==> src/rtl/unary_acc_pkg.sv <==
// Shared types and helpers for the unary window accumulator.
// State encoding for the window FSM and the all-ones clamp value for a given width.
package unary_acc_pkg;

   typedef enum logic {
      ST_ACCUM = 1'b0,
      ST_HOLD  = 1'b1
   } acc_state_t;

   // All-ones value of the given width, usable in constant expressions.
   function automatic logic [63:0] sat_max(input int unsigned width);
      if (width >= 64)
         return {64{1'b1}};
      return (64'd1 << width) - 64'd1;
   endfunction

endpackage

==> src/rtl/acc_lane.sv <==
// One accumulation channel: running sum, saturating or wrapping adder, sticky overflow flag.
// Latency: sum_nxt/ovf_nxt are combinational and include the current beat; registers update on add_en.
// Backpressure: none of its own; the parent gates add_en and restart.
module acc_lane
   import unary_acc_pkg::*;
#(
   parameter int DATA_WIDTH = 1,
   parameter int ACC_WIDTH  = 8,
   parameter int SATURATE   = 1
) (
   input  logic                  clk,
   input  logic                  rst,
   input  logic                  clear,
   input  logic                  add_en,
   input  logic                  restart,
   input  logic [DATA_WIDTH-1:0] data,
   output logic [ACC_WIDTH-1:0]  acc,
   output logic                  ovf,
   output logic [ACC_WIDTH-1:0]  sum_nxt,
   output logic                  ovf_nxt
);

   localparam logic [ACC_WIDTH-1:0] ACC_MAX = ACC_WIDTH'(sat_max(ACC_WIDTH));

   logic [ACC_WIDTH:0] wide_sum;
   logic               carry;

   // The extra top bit is the carry; it marks the true sum passing ACC_MAX.
   always_comb begin
      wide_sum = {1'b0, acc} + (ACC_WIDTH+1)'(data);
      carry    = wide_sum[ACC_WIDTH];
      if (SATURATE != 0 && carry)
         sum_nxt = ACC_MAX;
      else
         sum_nxt = wide_sum[ACC_WIDTH-1:0];
      ovf_nxt  = ovf | carry;
   end

   always_ff @(posedge clk or posedge rst) begin
      if (rst) begin
         acc <= '0;
         ovf <= 1'b0;
      end else if (clear || restart) begin
         acc <= '0;
         ovf <= 1'b0;
      end else if (add_en) begin
         acc <= sum_nxt;
         ovf <= ovf_nxt;
      end
   end

endmodule

==> src/rtl/unary_window_acc.sv <==
// Per-channel windowed accumulator: one packed result per WINDOW accepted beats.
// Latency: result valid 1 cycle after the accepting edge of the window's last beat.
// Backpressure: if the result register is still occupied at window end, in_ready drops (HOLD) until it drains.
module unary_window_acc
   import unary_acc_pkg::*;
#(
   parameter int NUM_CH     = 4,
   parameter int DATA_WIDTH = 1,
   parameter int ACC_WIDTH  = 8,
   parameter int WINDOW     = 255,
   parameter int SATURATE   = 1
) (
   input  logic                           clk,
   input  logic                           rst,
   input  logic                           clear,
   input  logic                           in_valid,
   output logic                           in_ready,
   input  logic [NUM_CH*DATA_WIDTH-1:0]   data_in,
   output logic                           out_valid,
   input  logic                           out_ready,
   output logic [NUM_CH*ACC_WIDTH-1:0]    acc_out,
   output logic [NUM_CH-1:0]              out_ovf,
   output logic [$clog2(WINDOW+1)-1:0]    beat_cnt
);

   localparam int CNT_W = $clog2(WINDOW+1);

   generate
      if (WINDOW < 1 || NUM_CH < 1 || ACC_WIDTH < DATA_WIDTH) begin : g_bad_params
         $error("unary_window_acc: need WINDOW>=1, NUM_CH>=1, ACC_WIDTH>=DATA_WIDTH");
      end
   endgenerate

   acc_state_t state_q, state_d;

   logic accept, last_beat, out_free, load_beat, load_held, go_hold, restart;
   logic [NUM_CH*ACC_WIDTH-1:0] lane_acc, lane_sum;
   logic [NUM_CH-1:0]           lane_ovf, lane_ovf_nxt;

   assign accept    = in_valid && in_ready && !clear;
   assign last_beat = accept && (beat_cnt == CNT_W'(WINDOW - 1));
   assign out_free  = !out_valid || out_ready;
   assign load_beat = last_beat && out_free;
   assign go_hold   = last_beat && !out_free;
   // In HOLD the result register is always occupied, so draining it frees the held sums.
   assign load_held = (state_q == ST_HOLD) && out_valid && out_ready && !clear;
   assign restart   = load_beat || load_held;

   always_ff @(posedge clk or posedge rst) begin
      if (rst)
         state_q <= ST_ACCUM;
      else
         state_q <= state_d;
   end

   always_comb begin
      state_d = state_q;
      if (clear) begin
         state_d = ST_ACCUM;
      end else begin
         case (state_q)
            ST_ACCUM: if (go_hold)   state_d = ST_HOLD;
            ST_HOLD:  if (load_held) state_d = ST_ACCUM;
            default:                 state_d = ST_ACCUM;
         endcase
      end
   end

   always_comb begin
      in_ready = (state_q == ST_ACCUM);
   end

   always_ff @(posedge clk or posedge rst) begin
      if (rst)
         beat_cnt <= '0;
      else if (clear || restart)
         beat_cnt <= '0;
      else if (accept)
         beat_cnt <= beat_cnt + CNT_W'(1);
   end

   // A fresh load in the same cycle as a drain keeps out_valid high: no bubble.
   always_ff @(posedge clk or posedge rst) begin
      if (rst) begin
         out_valid <= 1'b0;
         acc_out   <= '0;
         out_ovf   <= '0;
      end else if (clear) begin
         out_valid <= 1'b0;
         acc_out   <= '0;
         out_ovf   <= '0;
      end else if (load_beat) begin
         out_valid <= 1'b1;
         acc_out   <= lane_sum;
         out_ovf   <= lane_ovf_nxt;
      end else if (load_held) begin
         out_valid <= 1'b1;
         acc_out   <= lane_acc;
         out_ovf   <= lane_ovf;
      end else if (out_valid && out_ready) begin
         out_valid <= 1'b0;
      end
   end

   generate
      for (genvar c = 0; c < NUM_CH; c++) begin : g_lane
         acc_lane #(
            .DATA_WIDTH (DATA_WIDTH),
            .ACC_WIDTH  (ACC_WIDTH),
            .SATURATE   (SATURATE)
         ) u_lane (
            .clk     (clk),
            .rst     (rst),
            .clear   (clear),
            .add_en  (accept),
            .restart (restart),
            .data    (data_in[c*DATA_WIDTH +: DATA_WIDTH]),
            .acc     (lane_acc[c*ACC_WIDTH +: ACC_WIDTH]),
            .ovf     (lane_ovf[c]),
            .sum_nxt (lane_sum[c*ACC_WIDTH +: ACC_WIDTH]),
            .ovf_nxt (lane_ovf_nxt[c])
         );
      end
   endgenerate

endmodule

==> config.mk <==
export PLATFORM = ihp-sg13g2
export DESIGN_NAME = unary_window_acc
export DESIGN_NICKNAME = d
export VERILOG_FILES = /design/src/rtl/unary_acc_pkg.sv /design/src/rtl/acc_lane.sv /design/src/rtl/unary_window_acc.sv
export SDC_FILE = /design/constraint.sdc
export NUM_CORES = 1
export LEC_CHECK = 0
export ABC_AREA = 1
export ABC_CLOCK_PERIOD_IN_PS = 4350
export BUFFER_PORTS_ARGS = -buffer_cell sg13g2_buf_2
export CAP_MARGIN = 10
export CORE_MARGIN = 20
export CORE_UTILIZATION = 43
export CTS_CLUSTER_SIZE = 4
export DETAILED_ROUTE_END_ITERATION = 8
export PLACE_DENSITY = 0.73
export SETUP_SLACK_MARGIN = 0.02
export SYNTH_ARGS = -nofsm -noshare
export SYNTH_HDL_FRONTEND = slang
export SYNTH_SLANG_ARGS = --single-unit
==> constraint.sdc <==
create_clock -name clk -period 4.35 [get_ports clk]
set_input_delay 0.2175 -clock clk [delete_from_list [all_inputs] [get_ports clk]]
set_output_delay 0.2175 -clock clk [all_outputs]
set_load 0.005 [all_outputs]
==> ihp-sg13g2_excerpts/config.mk <==
# Excerpt of ihp-sg13g2/config.mk
# The design's config.mk overrides what is set with ?=.
export DONT_USE_CELLS += \
sg13g2_lgcp_1 \
sg13g2_sighold \
sg13g2_slgcp_1 \
sg13g2_dfrbp_2
export CORE_MARGIN ?= 17.5
export PLACE_DENSITY ?= 0.65
export MIN_ROUTING_LAYER    ?= Metal2
export MAX_ROUTING_LAYER    ?= Metal5
==> ihp-sg13g2_excerpts/tech.lef <==
# Excerpt of ihp-sg13g2/lef/sg13g2_tech.lef
LAYER Metal2
  TYPE ROUTING ;
  DIRECTION VERTICAL ;
  PITCH 0.48 ;
  WIDTH 0.20 ;
END Metal2
LAYER Metal3
  TYPE ROUTING ;
  DIRECTION HORIZONTAL ;
  PITCH 0.42 ;
  WIDTH 0.20 ;
END Metal3
LAYER Metal4
  TYPE ROUTING ;
  DIRECTION VERTICAL ;
  PITCH 0.48 ;
  WIDTH 0.20 ;
END Metal4
LAYER Metal5
  TYPE ROUTING ;
  DIRECTION HORIZONTAL ;
  PITCH 0.42 ;
  WIDTH 0.20 ;
END Metal5
# Excerpt of ihp-sg13g2/lef/sg13g2_stdcell.lef
SITE CoreSite
  CLASS CORE ;
  SIZE 0.48 BY 3.78 ;
END CoreSite
==> ihp-sg13g2_excerpts/setRC.tcl <==
# Excerpt of ihp-sg13g2/setRC.tcl
# kohm/um and pF/um, for estimates until the routed wires are extracted.
set_layer_rc -layer Metal2 -resistance 2.53519E-03 -capacitance 1.69121E-04
set_layer_rc -layer Metal3 -resistance 1.54329E-03 -capacitance 1.82832E-04
set_layer_rc -layer Metal4 -resistance 6.31424E-04 -capacitance 1.66454E-04
set_layer_rc -layer Metal5 -resistance 6.84051E-04 -capacitance 8.57431E-05
set_wire_rc -signal -resistance 2.07259E-03 -capacitance 1.73072E-04
set_wire_rc -clock -resistance 2.48603E-03 -capacitance 1.44812E-04
==> ihp-sg13g2_excerpts/cells.lib <==
/* Parts of the Liberty data used for synthesis and timing (excerpt, values as in the source).
   Cells: for some kinds of gate, the type with the most total area after synthesis of the first
   run. Some cells of the worst setup path after layout of the first run are included. Some of that
   path's arcs have their delay table, with only the index points near the path's slews and loads.
   The other tables are samples, cut to their first index points. Other cells, attributes and tables
   are omitted. */
/* ihp-sg13g2/lib/sg13g2_stdcell_typ_1p20V_25C.lib */
library (sg13g2_stdcell_typ_1p20V_25C) {
  delay_model : table_lookup;
  capacitive_load_unit (1,pf);
  leakage_power_unit : "1pW";
  time_unit : "1ns";
  voltage_unit : "1V";
  nom_temperature : 25;
  nom_voltage : 1.2;
  operating_conditions (sg13g2_stdcell_typ_1p20V_25C) {
    process : 1;
    temperature : 25;
    voltage : 1.2;
  }
  lu_table_template (TIMING_DELAY_7x7ds1) {
    variable_1 : input_net_transition;
    variable_2 : total_output_net_capacitance;
  }
  power_lut_template (passive_POWER_7x1ds1) {
    variable_1 : input_transition_time;
  }
  cell (sg13g2_buf_1) {
    area : 7.2576;
    pin (X) {
      direction : "output";
      function : "A";
      timing () {
        related_pin : "A";
        timing_sense : positive_unate;
        timing_type : combinational;
        cell_rise (TIMING_DELAY_7x7ds1) {
          index_1 ("0.0186, 0.0966, 0.174, 0.3294");
          index_2 ("0.0234, 0.039, 0.0648");
          values ( \
            "0.115315, 0.158891, 0.230819", \
            "0.149228, 0.192875, 0.26469", \
            "0.170779, 0.214343, 0.286279", \
            "0.202704, 0.246186, 0.317797" \
          );
        }
      }
    }
    pin (A) {
      direction : "input";
      capacitance : 0.00226339;
      rise_capacitance : 0.00229273;
      fall_capacitance : 0.00223405;
    }
  }
  cell (sg13g2_dfrbpq_1) {
    area : 48.9888;
    cell_leakage_power : 510.516;
    pin (Q) {
      direction : "output";
      function : "IQ";
      timing () {
        related_pin : "CLK";
        timing_sense : non_unate;
        timing_type : rising_edge;
        cell_rise (TIMING_DELAY_7x7ds1) {
          index_1 ("0.0186, 0.0966");
          index_2 ("0.001, 0.0234");
          values ( \
            "0.156312, 0.221556", \
            "0.193883, 0.259702" \
          );
        }
      }
    }
    pin (CLK) {
      direction : "input";
      capacitance : 0.00276968;
      rise_capacitance : 0.00296935;
      fall_capacitance : 0.00253673;
      internal_power () {
        rise_power (passive_POWER_7x1ds1) {
          index_1 ("0.0186, 0.0966");
          values ( \
            "0.0110468, 0.0106605" \
          );
        }
      }
    }
    pin (D) {
      direction : "input";
      capacitance : 0.00141962;
      rise_capacitance : 0.00140953;
      fall_capacitance : 0.00142972;
    }
    pin (RESET_B) {
      direction : "input";
      capacitance : 0.00508666;
      rise_capacitance : 0.00509659;
      fall_capacitance : 0.00507838;
    }
    ff (IQ,IQN) {
      clear : "RESET_B'";
      clocked_on : "CLK";
      next_state : "D";
    }
  }
  cell (sg13g2_inv_1) {
    area : 5.4432;
    pin (Y) {
      direction : "output";
      function : "!(A)";
      timing () {
        related_pin : "A";
        timing_sense : negative_unate;
        timing_type : combinational;
        cell_fall (TIMING_DELAY_7x7ds1) {
          index_1 ("0.0186, 0.0966, 0.174");
          index_2 ("0.001, 0.0234, 0.039");
          values ( \
            "0.0198838, 0.0721482, 0.106608", \
            "0.0396842, 0.11785, 0.155482", \
            "0.0504068, 0.151895, 0.196172" \
          );
        }
      }
    }
    pin (A) {
      direction : "input";
      capacitance : 0.00286745;
      rise_capacitance : 0.0029192;
      fall_capacitance : 0.00281571;
    }
  }
  cell (sg13g2_nand2_1) {
    area : 7.2576;
    cell_leakage_power : 81.2456;
    pin (Y) {
      direction : "output";
      function : "!(A*B)";
      timing () {
        related_pin : "A";
        timing_sense : negative_unate;
        timing_type : combinational;
        cell_rise (TIMING_DELAY_7x7ds1) {
          index_1 ("0.0966, 0.174");
          index_2 ("0.001, 0.0234, 0.039");
          values ( \
            "0.0437056, 0.129513, 0.174291", \
            "0.0541793, 0.163308, 0.213434" \
          );
        }
      }
    }
    pin (A) {
      direction : "input";
      capacitance : 0.00288593;
      rise_capacitance : 0.00292764;
      fall_capacitance : 0.00284422;
    }
    pin (B) {
      direction : "input";
      capacitance : 0.00297812;
      rise_capacitance : 0.00309603;
      fall_capacitance : 0.0028602;
    }
  }
  cell (sg13g2_nor4_1) {
    area : 10.8864;
    pin (Y) {
      direction : "output";
      function : "!(A+B+C+D)";
      timing () {
        related_pin : "C";
        timing_sense : negative_unate;
        timing_type : combinational;
        cell_rise (TIMING_DELAY_7x7ds1) {
          index_1 ("0.0186, 0.0966");
          index_2 ("0.001, 0.0234");
          values ( \
            "0.0976314, 0.364548", \
            "0.121566, 0.390387" \
          );
        }
      }
    }
    pin (A) {
      direction : "input";
      capacitance : 0.00298675;
      rise_capacitance : 0.0029524;
      fall_capacitance : 0.00302109;
    }
    pin (B) {
      direction : "input";
      capacitance : 0.003003;
      rise_capacitance : 0.00299387;
      fall_capacitance : 0.00301212;
    }
    pin (C) {
      direction : "input";
      capacitance : 0.00297233;
      rise_capacitance : 0.00298617;
      fall_capacitance : 0.00295848;
    }
    pin (D) {
      direction : "input";
      capacitance : 0.00283259;
      rise_capacitance : 0.00292446;
      fall_capacitance : 0.00274073;
    }
  }
  cell (sg13g2_o21ai_1) {
    area : 9.072;
    cell_leakage_power : 126.64;
    pin (Y) {
      direction : "output";
      function : "!((A1+A2)*B1)";
      timing () {
        related_pin : "A2";
        timing_sense : negative_unate;
        timing_type : combinational;
        cell_fall (TIMING_DELAY_7x7ds1) {
          index_1 ("0.0966, 0.174");
          index_2 ("0.001, 0.0234, 0.039");
          values ( \
            "0.0625656, 0.168741, 0.233757", \
            "0.0752713, 0.197652, 0.26575" \
          );
        }
      }
    }
    pin (A1) {
      direction : "input";
      capacitance : 0.00337155;
      rise_capacitance : 0.00346418;
      fall_capacitance : 0.00327892;
    }
    pin (A2) {
      direction : "input";
      capacitance : 0.0033406;
      rise_capacitance : 0.00352754;
      fall_capacitance : 0.00315366;
    }
    pin (B1) {
      direction : "input";
      capacitance : 0.00320963;
      rise_capacitance : 0.00329962;
      fall_capacitance : 0.00311964;
    }
  }
}
The excerpt's cells in the synthesized netlist of the first run
{"cell_type": "dfrbpq_1", "count": 82, "total_area_um2": 4017.1}
{"cell_type": "nand2_1", "count": 183, "total_area_um2": 1328.1}
{"cell_type": "o21ai_1", "count": 64, "total_area_um2": 580.6}
{"cell_type": "inv_1", "count": 48, "total_area_um2": 261.3}
{"cell_type": "buf_1", "count": 14, "total_area_um2": 101.6}
{"cell_type": "nor4_1", "count": 2, "total_area_um2": 21.8}
{"cell_type": "types not in the excerpt (16)", "count": 165, "total_area_um2": 1660.2}
{"cell_type": "all cells", "count": 558, "total_area_um2": 7970.7}

Worst setup path after layout of the first run, arc by arc
With extracted wires. A load is pins plus wire; the timer also models wire resistance, so a delay can differ from the table's value at that load.
{"block": "layout_launch", "path_kind": "register to register", "launch_clock_arrival_ns": 0.3344}
{"cell_type": "dfrbpq_1", "pins": "CLK -> Q", "edges": "rise -> rise", "input_wire_delay_ns": 0.0000, "input_transition_ns": 0.0347, "fanout": 5, "load_pF": 0.0185, "cell_delay_ns": 0.2150, "t_out_ns": 0.5494}
{"cell_type": "inv_1", "pins": "A -> Y", "edges": "rise -> fall", "input_wire_delay_ns": 0.0001, "input_transition_ns": 0.0827, "fanout": 3, "load_pF": 0.0110, "cell_delay_ns": 0.0688, "t_out_ns": 0.6184}
{"cell_type": "nor4_1", "pins": "C -> Y", "edges": "fall -> rise", "input_wire_delay_ns": 0.0000, "input_transition_ns": 0.0509, "fanout": 2, "load_pF": 0.0106, "cell_delay_ns": 0.2226, "t_out_ns": 0.8410}
{"cell_type": "nand3_1", "pins": "A -> Y", "edges": "rise -> fall", "input_wire_delay_ns": 0.0002, "input_transition_ns": 0.2299, "fanout": 7, "load_pF": 0.0277, "cell_delay_ns": 0.3006, "t_out_ns": 1.1418}
{"cell_type": "nand3_1", "pins": "A -> Y", "edges": "fall -> rise", "input_wire_delay_ns": 0.0002, "input_transition_ns": 0.2647, "fanout": 2, "load_pF": 0.0071, "cell_delay_ns": 0.1045, "t_out_ns": 1.2465}
{"cell_type": "inv_1", "pins": "A -> Y", "edges": "rise -> fall", "input_wire_delay_ns": 0.0001, "input_transition_ns": 0.0955, "fanout": 8, "load_pF": 0.0317, "cell_delay_ns": 0.1370, "t_out_ns": 1.3835}
{"cell_type": "nand2_1", "pins": "A -> Y", "edges": "fall -> rise", "input_wire_delay_ns": 0.0000, "input_transition_ns": 0.1102, "fanout": 2, "load_pF": 0.0059, "cell_delay_ns": 0.0650, "t_out_ns": 1.4486}
{"cell_type": "buf_1", "pins": "A -> X", "edges": "rise -> rise", "input_wire_delay_ns": 0.0000, "input_transition_ns": 0.0519, "fanout": 8, "load_pF": 0.0436, "cell_delay_ns": 0.1857, "t_out_ns": 1.6343}
{"cell_type": "buf_1", "pins": "A -> X", "edges": "rise -> rise", "input_wire_delay_ns": 0.0008, "input_transition_ns": 0.1826, "fanout": 8, "load_pF": 0.0414, "cell_delay_ns": 0.2223, "t_out_ns": 1.8575}
{"cell_type": "buf_1", "pins": "A -> X", "edges": "rise -> rise", "input_wire_delay_ns": 0.0007, "input_transition_ns": 0.1740, "fanout": 7, "load_pF": 0.0351, "cell_delay_ns": 0.2031, "t_out_ns": 2.0613}
{"cell_type": "o21ai_1", "pins": "A2 -> Y", "edges": "rise -> fall", "input_wire_delay_ns": 0.0007, "input_transition_ns": 0.1492, "fanout": 1, "load_pF": 0.0087, "cell_delay_ns": 0.1117, "t_out_ns": 2.1736}
{"block": "layout_capture", "t_arrival_ns": 2.1738, "t_required_ns": 4.5576, "path_slack_ns": 2.3838}

==> flow_summary.json, run 1 <==
{
  "drv_slew": 0,
  "cp_data_arrival_time_ps": 2170,
  "total_leakage_power_nw": 596,
  "grt_max_degree": 17,
  "fillers": 1092,
  "die_h_um": 176,
  "synth.yosys.seq_area_share_pct": 50.4,
  "rows": 35,
  "clk_latency_ps": 340,
  "setup_viol": 0,
  "p_int_mw": 1.33,
  "clk_path_buf_depth": 2,
  "worst_slew_pin_slew_ps": 330,
  "yosys_warnings": 1,
  "cap_violations": 0,
  "ant_nets": 0,
  "taps": 0,
  "cts_sinks": 82,
  "grt_pass1_wl_um": 25300,
  "start_util_pct": 44.4,
  "use_metal2_pct": 17.6,
  "layout.nets": 653,
  "wirelength_um": 15400,
  "drc_errors": 0,
  "period_minus_slack_ps": 1970,
  "grt_pass1_vias": 4066,
  "io_pins": 55,
  "switching_share_pct": 15.8,
  "vdd_drop_max_uv": 12100,
  "violations": "fanout limit",
  "ctsHoldBuffers": 0,
  "wl_per_cell_um": 23.5,
  "use_metal4_pct": 0.147,
  "worstPathRequired_ps": 4560,
  "post-cts-setup-buffer-count": 0,
  "synth-seq-cells": 82,
  "core_um2": 18000,
  "clk_pin_slew_ps": 40,
  "viasPerCell": 6.08,
  "layout-drive-gt1-share_pct": 12.3,
  "rsz0062_at_grt": "no",
  "pwr-share-comb_pct": 3.1,
  "cts_buffers": 17,
  "cts-root-buf": "buf_4",
  "pwr_density_cell_nw_per_um2": 177,
  "area_delta_synth_final_pct": 11.9,
  "fin_crit_sh_pct": 45.2,
  "ys_types": 22,
  "cts_tree": "built",
  "placed_area_um2": 8450,
  "synth_top_area_share_pct": 50.4,
  "power_frac_seq_pct": 65.4,
  "synth_top_area_cell": "dfrbpq_1",
  "run_status": "finished with violations",
  "critPathKind": "register to register",
  "drtIter0Drc": 174,
  "antenna_found_initial": 0,
  "place_congestion": 0.490,
  "slew-limit-headroom_pct": 86.8,
  "n_antenna_cell": 0,
  "use_metal3_pct": 11.1,
  "hold_violations": 0,
  "drv_fanout": 1,
  "die_area_um2": 31000,
  "vias": 3991,
  "io_buffers": 54,
  "track_usage_pct": 7.00,
  "die-width_um": 176,
  "post_cts_resized": 0,
  "finClkSkew_ps": 4.30,
  "cp_max_fo": 8,
  "syn_inst": 558,
  "ys.flop_type": "dfrbpq_1",
  "syn_avg_cell_area_um2": 14.3,
  "synthTopCellsByArea": "dfrbpq_1 (50%), nand2_1 (17%), o21ai_1 (7.3%), nand3_1 (6.4%), inv_1 (3.3%)",
  "synth_commonest_cells": "nand2_1 (183), dfrbpq_1 (82), o21ai_1 (64), nand3_1 (56), inv_1 (48)",
  "busiest_layer": "Metal2",
  "yosysMostFrequentCell": "nand2_1",
  "fmax_ghz": 0.509,
  "htree_levels": 4,
  "drt_pass1_iterations": 4,
  "fin_area_um2": 8920,
  "fin_setup_tns_ps": 0,
  "hp-class": "input port to register",
  "clockPowerShare_pct": 31.6,
  "end_kind": "register",
  "synth_area_um2": 7970,
  "dp_hpwl_um": 11800,
  "p_switching_mw": 0.249,
  "startpoint_type": "register",
  "gr-total-overflow": 0,
  "synth_nets": 567
}
==> registers in the layout, summed over array words and instances, names as in the netlist <==
name               flops
g_lane.u_lane.acc     32
beat_cnt               8
out_ovf                4
state_q                1
out_valid              1
g_lane.u_lane.ovf      4
acc_out               32
==> worst max-delay path, cell delays in order (launching register included) <==
cell	delay, ps
dfrbpq_1	210
inv_1	70
nor4_1	220
nand3_1	300
nand3_1	100
inv_1	140
nand2_1	70
buf_1	190
buf_1	220
buf_1	200
o21ai_1	110
==> per-stage QoR <==
step                instances  total power [mW]  hold WS, ps  worst slack (ps)  utilization [%]
floorplan                 558              1.08          276              2500                -
global placement          625              1.09          282              2520             47.0
detailed placement        625              1.09          286              2410             47.0
CTS                       656              1.59         34.2              2390             49.6
global route              656              1.62         26.3              2130             49.6
finish                    656              1.57         49.4              2380             49.6
==> routing by layer <==
metal | vias up | wire [um]
Metal2 | 1833 | 7890
Metal5 | - | 0
Metal1 | 2056 | -
Metal3 | 102 | 7010
Metal4 | 0 | 519
==> power groups by stage <==
stage | sequential (mW) | clock (mW) | combinational (mW)
global placement | 1.04 | 0 | 0.0462
detailed placement | 1.04 | 0 | 0.0479
global route | 1.03 | 0.538 | 0.0542
CTS | 1.03 | 0.509 | 0.0485
floorplan | 1.04 | 0 | 0.0334
finish | 1.03 | 0.498 | 0.0480
==> final cells by class <==
cell class                      instances  area, um2  area share [%]
Clock buffer                           17        392            4.40
Timing Repair Buffer                   99        816            9.16
Sequential cell                        82       4020            45.1
Clock inverter                         14       76.2           0.855
Inverter                               50        276            3.09
Multi-Input combinational cell        394       3340            37.4
==> worst paths after layout <==
path / start / depth (start not counted) / to / slack, ps
worst min register to register: acc_out[4] / 2 / acc_out[4] / 290
min in group asynchronous: rst / 2 / g_lane[2].u_lane.ovf / 180
max in group asynchronous: rst / 5 / g_lane[1].u_lane.acc[1] / 3330
worst max-delay path: beat_cnt[1] / 10 / g_lane[0].u_lane.acc[4] / 2380
worst max register to register: beat_cnt[1] / 10 / g_lane[0].u_lane.acc[4] / 2380
worst min-delay path: out_ready / 2 / state_q / 50
==> cells by family after synthesis <==
family / Yosys count / share of synthesized area (%)
xor+xnor: 15 / 2.73
simple gates: 295 / 29.5
compound gates: 84 / 9.63
buf+inv: 82 / 7.72
flops: 82 / 50.4
==> layout by cell type, fill, tap and decap left out <==
cell,count
nand3_1,56
nand2b_1,5
nand2_2,4
xnor2_1,15
nor2b_1,3
a21oi_1,19
buf_2,54
nor2_2,3
o21ai_1,64
nor3_2,1
a221oi_1,1
nand2_1,183
nand4_1,7
dfrbpq_1,82
buf_1,45
buf_8,16
nor3_1,16
inv_1,62
inv_2,2
nor2_1,15
nor4_1,2
buf_4,1
(Power assumes the default switching activity.)
==> inputs of run 2 (changes only) <==
--- a/config.mk
+++ b/config.mk
@@ -6,14 +6,14 @@
 export NUM_CORES = 1
 export LEC_CHECK = 0
 export ABC_AREA = 1
-export ABC_CLOCK_PERIOD_IN_PS = 4350
+export ABC_CLOCK_PERIOD_IN_PS = 1600
 export BUFFER_PORTS_ARGS = -buffer_cell sg13g2_buf_2
 export CAP_MARGIN = 10
 export CORE_MARGIN = 20
 export CORE_UTILIZATION = 43
 export CTS_CLUSTER_SIZE = 4
 export DETAILED_ROUTE_END_ITERATION = 8
-export PLACE_DENSITY = 0.73
+export PLACE_DENSITY = 0.75
 export SETUP_SLACK_MARGIN = 0.02
 export SYNTH_ARGS = -nofsm -noshare
 export SYNTH_HDL_FRONTEND = slang
==> constraint.sdc (replaced) <==
create_clock -name clk -period 1.6 [get_ports clk]
set_input_delay 0.08 -clock clk [delete_from_list [all_inputs] [get_ports clk]]
set_output_delay 0.08 -clock clk [all_outputs]
set_load 0.005 [all_outputs]
==> run 2 against run 1 <==
The flow still finishes with violations (fanout limit); die area unchanged; clock skew down 0.72 ps; power increased to 2.7 times the previous value; cell area up 2.4%; sequential share of layout area is 1.0 points lower; sequential cell count unchanged; count of clock-buffer cells in the layout is the same; critical endpoint is now acc_out[23].
==> flow_summary.json, run 2 (synthesis results as in run 1) <==
{
  "cp_data_arrival_time_ps": 1690,
  "area_delta_synth_final_pct": 14.5,
  "antenna_found_initial": 0,
  "ant_nets": 0,
  "cts_sinks": 82,
  "viasPerCell": 6.00,
  "cap_violations": 0,
  "worst_slew_pin_slew_ps": 257,
  "hold_slack_ps": 24.7,
  "die-width_um": 176,
  "dp_hpwl_um": 11600,
  "htree_levels": 4,
  "setup_viol": 0,
  "cp_max_fo": 8,
  "vias": 4047,
  "clk_path_buf_depth": 2,
  "fin_crit_sh_pct": 92.6,
  "layout-drive-gt1-share_pct": 13.9,
  "wl_per_cell_um": 22.7,
  "die_h_um": 176,
  "end_kind": "register",
  "grt_max_degree": 17,
  "rows": 35,
  "metal4_length_um": 447,
  "rsz0062_at_grt": "yes",
  "place_congestion": 0.502,
  "vdd_drop_max_uv": 8280,
  "worstPathRequired_ps": 1810,
  "total_leakage_power_nw": 594,
  "startpoint_type": "register",
  "drv_fanout": 1,
  "clk_latency_ps": 340,
  "drt_pass1_iterations": 4,
  "taps": 0,
  "pwr_density_cell_nw_per_um2": 469,
  "run_status": "finished with violations",
  "violations": "fanout limit",
  "fmax_ghz": 0.675,
  "drv_slew": 0,
  "period_minus_slack_ps": 1480,
  "core_um2": 18000,
  "route.metal3.wl_um": 6880,
  "critPathKind": "register to register",
  "io_buffers": 54,
  "cts_tree": "built",
  "fin_setup_tns_ps": 0,
  "n_antenna_cell": 0,
  "hold_violations": 0,
  "hp-class": "input port to async pin",
  "drtIter0Drc": 218,
  "fin_ws_ps": 119,
  "grt_pass1_wl_um": 24500,
  "power_mw": 4.28,
  "grt_pass1_vias": 4068,
  "die_area_um2": 31000,
  "clk_pin_slew_ps": 40,
  "start_util_pct": 44.4,
  "layout.nets": 672,
  "mostFrequentLayoutCells": "nand2_1 (182), dfrbpq_1 (82), o21ai_1 (64), inv_1 (61), buf_2 (61)",
  "drc_errors": 0,
  "wirelength_um": 15300,
  "gr-total-overflow": 0,
  "wl_metal2_um": 7970,
  "slew-limit-headroom_pct": 89.8,
  "pre_cts_slack_ps": 128,
  "layout_commonest_cell": "nand2_1",
  "cts-root-buf": "buf_4",
  "final_core_util_pct": 50.8,
  "track_usage_pct": 6.78,
  "cts_buffers": 17,
  "finClkSkew_ps": 3.58,
  "largestRegisters": "acc_out: 32 flops, g_lane.u_lane.acc: 32 flops, beat_cnt: 8 flops",
  "io_pins": 55
}
## run 2: layout make-up
type,count,area [um2]
clock buffer,17,392
clock inverter,14,76.2
fill,1065,8840
inverter,50,278
multi-input combinational,394,3360
sequential,82,4020
timing repair buffer,118,1010
## run 2: through the flow
step / cell area, um2 / std cells
CTS: 9070 / 671
floorplan: 7970 / 558
finish: 9130 / 675
global route: 9130 / 675
global placement: 8560 / 637
detailed placement: 8560 / 637
## run 2: worst paths after layout
| check | slack (ps) | to | startpoint | depth (start not counted) |
|---|---|---|---|---|
| max in group asynchronous | 1060 | g_lane[0].u_lane.acc[0] | rst | 4 |
| worst min register to register | 290 | acc_out[26] | acc_out[26] | 2 |
| worst max-delay path | 120 | acc_out[23] | beat_cnt[3] | 8 |
| worst min-delay path | 20 | out_ovf[3] | rst | 2 |
| min in group clk | 70 | beat_cnt[2] | in_valid | 5 |
| worst max register to register | 120 | acc_out[23] | beat_cnt[3] | 8 |
## run 2: power by group
part / total, mW / internal [mW] / switching (mW)
registers: 2.80 / 2.79 / 0.0107
logic: 0.137 / 0.0413 / 0.0955
clock network: 1.35 / 0.781 / 0.564
total: 4.28 / 3.61 / 0.670
## run 2: routing by layer
layer   GRT usage (%)  vias to the layer above  part of all wire, %
Metal1              -                     2091                    -
Metal2           17.2                     1846                   52
Metal3           10.7                      104                   45
Metal4              0                        6                  2.9
Metal5              0                        -                 0.19
## run 2: timing repair
action / 4_1_cts / 5_1_grt
resized for setup: 0 / 7
endpoints found under the hold margin: 2 / 0
hold buffers: 3 / 0
endpoints found under the setup margin: 0 / 34
setup buffers: 0 / 4
## run 2: worst max-delay path, stage by stage (launching register included)
cell and delay [ps]:
dfrbpq_1 210, nand3_1 160, nor3_2 130, nand3_1 150, buf_1 160, inv_1 120
buf_1 200, a21oi_1 110, o21ai_1 100
==> inputs of run 3 (changes only) <==
--- a/config.mk
+++ b/config.mk
@@ -9,6 +9,7 @@
 export ABC_CLOCK_PERIOD_IN_PS = 1600
 export BUFFER_PORTS_ARGS = -buffer_cell sg13g2_buf_2
 export CAP_MARGIN = 10
+export CORE_ASPECT_RATIO = 1.2
 export CORE_MARGIN = 20
 export CORE_UTILIZATION = 43
 export CTS_CLUSTER_SIZE = 4
==> run 3 against run 2 <==
The run still ends with fanout limit unresolved; non-clock buffer count increased by 3; routed wire length up 2.5%; first-iteration DRC count shrank 17%; worst hold slack got worse by 2.8 ps; critical path type unchanged; critical endpoint is now g_lane[1].u_lane.acc[0]; largest power group unchanged; highest routed layer is now Metal4.
==> flow_summary.json, run 3 (synthesis results as in run 1) <==
{
  "cts_sinks": 82,
  "crit_path_max_incr_delay_ps": 230,
  "holdPathStages": 2,
  "grt_max_degree": 17,
  "finClkSkew_ps": 9.30,
  "fillers": 1034,
  "final_cells": 678,
  "multi_input_area_um2": 3340,
  "cts-root-buf": "buf_8",
  "drv_slew": 0,
  "setup_viol": 0,
  "cts_buffers": 17,
  "use_metal2_pct": 17.9,
  "worst-r2r-cell-count": 9,
  "rsz0062_at_grt": "yes",
  "start_util_pct": 44.8,
  "run_status": "finished with violations",
  "fmax_ghz": 0.692,
  "critPathLaunch": "g_lane[1].u_lane.acc[0]",
  "pwr_density_cell_nw_per_um2": 543,
  "critPathTopFamily": "simple AND/OR/NAND/NOR gates",
  "layout-drive-gt1-share_pct": 14.2,
  "end_kind": "register",
  "dp_hpwl_um": 12100,
  "slew-limit-headroom_pct": 88.9,
  "metal4_length_um": 737,
  "cp_data_arrival_time_ps": 1600,
  "rows": 38,
  "path_cells": "nand3_1 -> nor2_2 -> nand4_1 -> nor2_2 -> nand2_2 -> buf_1 -> nand2_1 -> nand2_1 -> o21ai_1",
  "cp.depth": 9,
  "drc_errors": 0,
  "critPathKind": "register to register",
  "final_core_util_pct": 53.3,
  "mostFrequentLayoutCells": "nand2_1 (183), dfrbpq_1 (82), buf_2 (66), o21ai_1 (64), inv_1 (61)",
  "area_delta_synth_final_pct": 19.0,
  "hold_violations": 0,
  "io_buffers": 54,
  "grt_pass1_wl_um": 25400,
  "drt_pass1_iterations": 4,
  "total_leakage_power_nw": 569,
  "n_antenna_cell": 0,
  "reg2reg_slack_ps": 160,
  "die_area_um2": 31100,
  "fin_setup_tns_ps": 0,
  "gr-total-overflow": 0,
  "viasPerCell": 6.01,
  "track_usage_pct": 7.05,
  "regArea_um2": 4020,
  "clk_latency_ps": 300,
  "taps": 0,
  "hp-class": "input port to register",
  "busiest_layer": "Metal2",
  "io_pins": 55,
  "worst_slew_pin_slew_ps": 278,
  "core_um2": 17800,
  "clk_pin_slew_ps": 30,
  "period_minus_slack_ps": 1440,
  "cts_tree": "built",
  "drv_fanout": 1,
  "clk_path_buf_depth": 2,
  "r2r-start": "g_lane[1].u_lane.acc[0]",
  "layout_commonest_cell": "nand2_1",
  "vias": 4077,
  "place_congestion": 0.504,
  "use_metal4_pct": 0.372,
  "wl_metal2_um": 8300,
  "violations": "fanout limit",
  "vdd_drop_max_uv": 7320,
  "worstPathRequired_ps": 1760,
  "cp_max_fo": 8,
  "critPathBufInv": 1,
  "min-delay-start": "clear",
  "die-width_um": 164,
  "route.metal3.wl_um": 6680,
  "critical-path-slowest-cell": "dfrbpq_1",
  "cap_violations": 0,
  "fin_crit_sh_pct": 90.3,
  "drtIter0Drc": 180,
  "die_h_um": 189,
  "startpoint_type": "register",
  "largestRegisters": "acc_out: 32 flops, g_lane.u_lane.acc: 32 flops, beat_cnt: 8 flops",
  "htree_levels": 4,
  "dpl.cell_count": 643,
  "wirelength_um": 15700,
  "use_metal3_pct": 10.7,
  "wl_per_cell_um": 23.2,
  "ant_nets": 0,
  "grt_pass1_vias": 4158,
  "antenna_found_initial": 0,
  "layout.nets": 675
}
==> run 3: path summary, 6_finish.rpt <==
check | end
max | g_lane[1].u_lane.acc[0]
min | out_valid
max reg2reg | g_lane[1].u_lane.acc[0]
min reg2reg | acc_out[3]
max in group asynchronous | acc_out[29]
min in group asynchronous | g_lane[2].u_lane.acc[0]
==> run 3: metrics by stage <==
| step | hold slack [ps] | worst slack, ps | total power [mW] | cell area (um2) |
|---|---|---|---|---|
| 5_1_grt | 22.6 | 15.7 | 5.29 | 9490 |
| 2_1_floorplan | 167 | 392 | 2.92 | 7970 |
| 4_1_cts | 18.3 | 124 | 5.18 | 9460 |
| 3_5_place_dp | 260 | 135 | 2.97 | 8600 |
| 6_report | 21.9 | 156 | 5.15 | 9490 |
| 3_3_place_gp | 256 | 173 | 2.96 | 8580 |
==> run 3: report_power, final <==
part           internal [mW]  total, mW  switching [mW]
clock network           1.52       2.21           0.684
logic                 0.0430      0.141          0.0980
registers               2.79       2.80          0.0106
==> run 3: cell type report <==
class / instances / area share (%)
sequential: 82 / 42.3
timing repair buffer: 121 / 10.8
multi-input combinational: 394 / 35.2
clock buffer: 17 / 7.90
clock inverter: 14 / 0.803
inverter: 50 / 2.93
==> run 3: layer usage <==
metal	up-vias	part of all wire, %
Metal1	2094	-
Metal2	1841	53
Metal3	142	42
Metal4	0	4.7
Metal5	-	0
==> run 3: timing repair <==
action	4_1_cts	5_1_grt
hold buffers	2	0
setup buffers	0	2
gates resized for setup	0	7
setup endpoints to repair	0	29
endpoints found under the hold margin	1	0
